[src/rtl/exalu_issue.sv]
// Issue, operand and writeback controller for the 256-bit extended ALU.
// Holds the xr0-xr7 register file and sequences the multi-cycle AES write-enable protocol.
module exalu_issue #(
    parameter int TIMEOUT = 64
) (
    input  logic         clock,
    input  logic         reset_n,
    input  logic         issue_valid,
    output logic         issue_ready,
    input  logic [2:0]   issue_op,
    input  logic [4:0]   issue_rd,
    input  logic [2:0]   issue_rs1,
    input  logic [2:0]   issue_rs2,
    input  logic         issue_use_scalar,
    input  logic [31:0]  issue_scalar,
    output logic         alu_we,
    output logic [2:0]   alu_control,
    output logic [255:0] alu_d1,
    output logic [255:0] alu_d2,
    input  logic [255:0] alu_out,
    input  logic         alu_busy,
    output logic         scalar_wb_valid,
    output logic [4:0]   scalar_wb_rd,
    output logic [31:0]  scalar_wb_data,
    output logic         done,
    output logic         err
);

    localparam int CW = $clog2(TIMEOUT + 1);

    typedef enum logic [2:0] {IDLE, EXEC, LAUNCH, WAIT, FIN, WB, ERR} stateType;

    stateType       state;
    stateType       nextState;
    logic [2:0]     opReg;
    logic [4:0]     rdReg;
    logic [255:0]   result;
    logic [255:0]   xr [8];
    logic [CW-1:0]  waitCnt;
    logic [CW-1:0]  waitNext;
    logic           transfer;
    logic           captureResult;
    logic           clearCnt;
    logic           incCnt;
    logic           xrWrite;
    logic           scalarOp;
    logic           aesIssue;

    assign scalarOp       = (opReg == 3'd3) || (opReg == 3'd6);
    assign aesIssue       = (issue_op == 3'd1) || (issue_op == 3'd2);
    assign waitNext       = waitCnt + CW'(1);
    assign scalar_wb_rd   = rdReg;
    assign scalar_wb_data = result[31:0];

    always_ff @(posedge clock or negedge reset_n) begin
        if (!reset_n) begin
            state <= IDLE;
        end else begin
            state <= nextState;
        end
    end

    // Operands are latched at issue, so a destination equal to a source
    // still sees the old value; the register file only changes in WB.
    always_ff @(posedge clock or negedge reset_n) begin
        if (!reset_n) begin
            opReg   <= 3'd0;
            rdReg   <= 5'd0;
            alu_d1  <= '0;
            alu_d2  <= '0;
            result  <= '0;
            waitCnt <= '0;
            for (int i = 0; i < 8; i++) begin
                xr[i] <= '0;
            end
        end else begin
            if (transfer) begin
                opReg  <= issue_op;
                rdReg  <= issue_rd;
                alu_d1 <= xr[issue_rs1];
                alu_d2 <= issue_use_scalar ? {224'b0, issue_scalar} : xr[issue_rs2];
            end
            if (captureResult) begin
                result <= alu_out;
            end
            if (clearCnt) begin
                waitCnt <= '0;
            end else if (incCnt) begin
                waitCnt <= waitNext;
            end
            if (xrWrite) begin
                xr[rdReg[2:0]] <= result;
            end
        end
    end

    always_comb begin
        nextState       = state;
        issue_ready     = 1'b0;
        alu_we          = 1'b0;
        alu_control     = opReg;
        scalar_wb_valid = 1'b0;
        done            = 1'b0;
        err             = 1'b0;
        transfer        = 1'b0;
        captureResult   = 1'b0;
        clearCnt        = 1'b0;
        incCnt          = 1'b0;
        xrWrite         = 1'b0;
        case (state)
            IDLE: begin
                issue_ready = 1'b1;
                alu_control = 3'd0;
                if (issue_valid) begin
                    transfer  = 1'b1;
                    nextState = aesIssue ? LAUNCH : EXEC;
                end
            end
            EXEC: begin
                captureResult = 1'b1;
                nextState     = WB;
            end
            LAUNCH: begin
                alu_we    = 1'b1;
                clearCnt  = 1'b1;
                nextState = WAIT;
            end
            // alu_we stays high throughout so the engine is never relaunched mid-run.
            WAIT: begin
                alu_we = 1'b1;
                if (!alu_busy) begin
                    nextState = FIN;
                end else begin
                    incCnt = 1'b1;
                    if (waitNext == CW'(TIMEOUT)) begin
                        nextState = ERR;
                    end
                end
            end
            FIN: begin
                alu_we        = 1'b1;
                captureResult = 1'b1;
                nextState     = WB;
            end
            WB: begin
                done = 1'b1;
                if (scalarOp) begin
                    scalar_wb_valid = 1'b1;
                end else begin
                    xrWrite = 1'b1;
                end
                nextState = IDLE;
            end
            ERR: begin
                err       = 1'b1;
                nextState = ERR;
            end
            default: begin
                nextState = IDLE;
            end
        endcase
    end

endmodule
[config.mk]
export PLATFORM = asap7
export DESIGN_NAME = exalu_issue
export DESIGN_NICKNAME = d
export VERILOG_FILES = /design/src/rtl/exalu_issue.sv
export SDC_FILE = /design/constraint.sdc
export NUM_CORES = 2
export LEC_CHECK = 0
export BUFFER_PORTS_ARGS = -buffer_cell BUFx4_ASAP7_75t_R
export CORE_ASPECT_RATIO = 1.1
export CORE_MARGIN = 1.2
export CORE_UTILIZATION = 30
export CORNER = BC
export DETAILED_ROUTE_END_ITERATION = 8
export GPL_ROUTABILITY_DRIVEN = 0
export PLACE_DENSITY_LB_ADDON = 0.15
export RECOVER_POWER = 25
export SLEW_MARGIN = 30
export SYNTH_ARGS = -nofsm -noshare
export SYNTH_HDL_FRONTEND = slang
export SYNTH_SLANG_ARGS = --single-unit
[constraint.sdc]
# times in ps, capacitances in fF
create_clock -name clock -period 310 [get_ports clock]
set_input_delay 15.5 -clock clock [delete_from_list [all_inputs] [get_ports clock]]
set_output_delay 15.5 -clock clock [all_outputs]
set_load 2 [all_outputs]
==> reports/results.ini <==
[cells_and_area]
final_common_cell = BUFx2
fillers = 36500
post_route_cells_drive_above_1_share_pct = 42.8
seq_area_mm2 = 0.00107
multi_input_area_mm2 = 0.00103
diodes = 0
fin_nets = 23400
syn_to_final_growth_pct = 24.5
mostFrequentLayoutCells = 3499 x BUFx2, 2834 x DFFASRHQNx1, 2834 x TIEHIx1

[setup_path]
worstPathCellList = BUFx3 -> AND3x4 -> BUFx6f -> NAND2x2 -> OR2x6 -> BUFx6f -> OR3x1 -> OA211x2
critPathRequiredTime_ps = 417
crit_path_max_fanout = 17
worstSetupEndpointType = flip-flop
cpPeakStageDelay_ps = 43
crit_type = reg2reg
cp_num_buf_inv = 3
start_kind = flip-flop
reg2reg_slack_ps = 5
worstPathArrival_ps = 412
critPathSlowestCell = DFFASRHQNx1
critPathMostFrequentCell = BUFx6f
critPathTopFamily = simple AND/OR/NAND/NOR gates

[power_and_ir_drop]
combPwrFrac_pct = 40.1
cell_internal_pwr_w = 0.0480
power_density_mw_per_mm2 = 26100
switchingPower_w = 0.0269
pwr-share-clk_pct = 18.6
seq_power_share_pct = 41.4
swShare_pct = 35.9
leakage_nw = 1530
irDropWorstVdd_mv = 11.5

[yosys]
synthTopCellsByArea = DFFASRHQNx1 47%, NAND2x1 9.9%, OA211x2 8.6%
synth_cell_types = 38
ys_warn_count = 1
ys_seq_area_share_pct = 46.6
avgSynthCellArea_um2 = 0.140
synthesis.area_mm2 = 0.00231
yosysTopAreaCell = DFFASRHQNx1
synthCells = 16500
synth_top_area_share_pct = 46.6
synth-seq-cells = 2834

[cts]
cts_tree = built
cts_sinks = 2834
clock_path_buffers = 4
clockRootBuffer = BUFx24
clk_transition_reported_paths_ps = 14
htree_levels = 4
numCtsBuffers = 168
clk_latency_ps = 123

[min_path]
hp-class = in2reg

[routing]
wl_per_cell_um = 3.44
ant_nets = 0
avgViaCountPerCell = 7.82
first_iter_violations = 4274
vias = 191000
first_pass_iters = 5
drc_errors = 0
drt-total-wl_um = 83800

[floorplan]
die_w_um = 86.0
ios = 864
coreArea_mm2 = 0.00767
num_rows = 340
initial_core_util_pct = 30.1
die_h_um = 94.4
die-area_mm2 = 0.00812

[timing]
worst_slack_ps = 5.14
rsz0062_at_grt = yes
finalHoldViolCount = 0
worstMarginPinSlew_ps = 324
slew_headroom_pct = -1.36
max_freq_mhz = 3280
setup_violations = 0
fin_hold_ws_ps = 25.4
min_period_ps = 305
clock_skew_ps = 12.9
finalCritPeriodShare_pct = 98.3
slew_viol_final = 17

[global_route]
grt_remaining_overflow = 0
grt_start_max_net_pins = 93
grt_pass1_wl_um = 115000
grt_usage_pct = 11.9
grt_pass1_vias = 162000

[placement]
port_buffers = 863
dp_hpwl_um = 55000
pre_cts_slack_ps = -11.7

[run_status]
status = complete, but fails checks
violations = max-slew violations

[job]
cap_violations = 0

[state kept, by name, summed over array words and instances (netlist names)]
name and flops:
scalar_wb_rd 5, state 3, result 256, xr 2048
alu_d1 256, waitCnt 7, alu_d2 256, opReg 3
[power groups by stage]
stage	registers, W	clock network, W	logic (W)
floorplan	0.0282	0	0.0244
detailed placement	0.0313	0	0.0282
global placement	0.0313	0	0.0280
finish	0.0310	0.0139	0.0300
global route	0.0314	0.0145	0.0314
CTS	0.0310	0.0141	0.0298
[cell usage after synthesis (all sizes together)]
cell type  number
DFFASRHQN    2834
NAND2        2624
OA211        1695
BUF          1651
INV          1634
AND2         1516
OA21         1127
AOI21         974
AO21          899
OR3           553
NOR2          305
AO32          225
AOI22         223
OR4            86
AO221          58
AND3           28
OAI21          18
OR2            18
AO22            8
AND4            6
XOR2            4
AND5            2
XNOR2           2
AOI211          1
MAJ             1
NAND3           1
OAI22           1
OR5             1
TIEHI           1
[layer usage]
layer / track usage [%] / wire length, um
M7: 0 / 0
M6: 0 / 0
M2: 29.2 / 34000
M5: 1.37 / 1500
M3: 24.7 / 41300
M4: 2.65 / 7110
[layout make-up]
type / count / area share, %
inverters: 1634 / 2.50
tie cells: 2834 / 4.32
flip-flops and latches: 2834 / 37.4
repair buffers: 5230 / 15.5
well taps: 1193 / 1.21
multi-input cells: 10400 / 35.9
clock inverters: 37 / 0.178
clock buffers: 256 / 3.04
[worst paths after layout]
check | from | endpoint | cells after the start
setup reg to reg | state[2] | alu_d1[109] | 8
min in group asynchronous | reset_n | xr[1433] | 10
hold / removal | issue_rs1[2] | alu_d1[28] | 7
max in group asynchronous | reset_n | xr[670] | 12
hold reg to reg | xr[1552] | xr[1552] | 1
setup / recovery | state[2] | alu_d1[109] | 8
[through the flow]
stage / total power (W) / std cells / instance area [um2] / TNS, ps / utilization, %
after floorplan: 0.0527 / 19300 / 2430 / 0 / -
after global placement: 0.0593 / 20600 / 2520 / -274 / 32.9
after detailed placement: 0.0595 / 20600 / 2520 / -150 / 32.9
after CTS: 0.0748 / 24300 / 2870 / -19.4 / 37.4
after global routing: 0.0773 / 24400 / 2870 / -158 / 37.4
final: 0.0749 / 24400 / 2870 / 0 / 37.4
[cells by family after synthesis]
| group | after synthesis | synth area share (%) |
|---|---|---|
| xor gates and xnor gates | 6 | 0.0423 |
| DFF | 2834 | 46.6 |
| other | 1 | 0.00190 |
| adders and majority gates | 1 | 0.00569 |
| buffers and inverters | 3285 | 8.83 |
| and+or+nand+nor | 5140 | 19.6 |
| AOI/OAI and AO/OA | 5229 | 25.0 |
[worst min-delay path, cell delays in order]
cell	delay, ps
BUFx2	11
BUFx2	13
BUFx2	14
BUFx4	20
OR2x6	25
OR3x1	16
OA211x2	17
[timing repair]
action / in CTS / in global routing
endpoints found under the hold margin: 3599 / 0
pin swaps: 4 / 12
gates resized for setup: 18 / 59
hold buffers: 3397 / 0
gates cloned: 1 / 7
setup endpoints to repair: 59 / 434
setup buffers: 15 / 34
No activity file was read; power rests on OpenSTA's default activity.
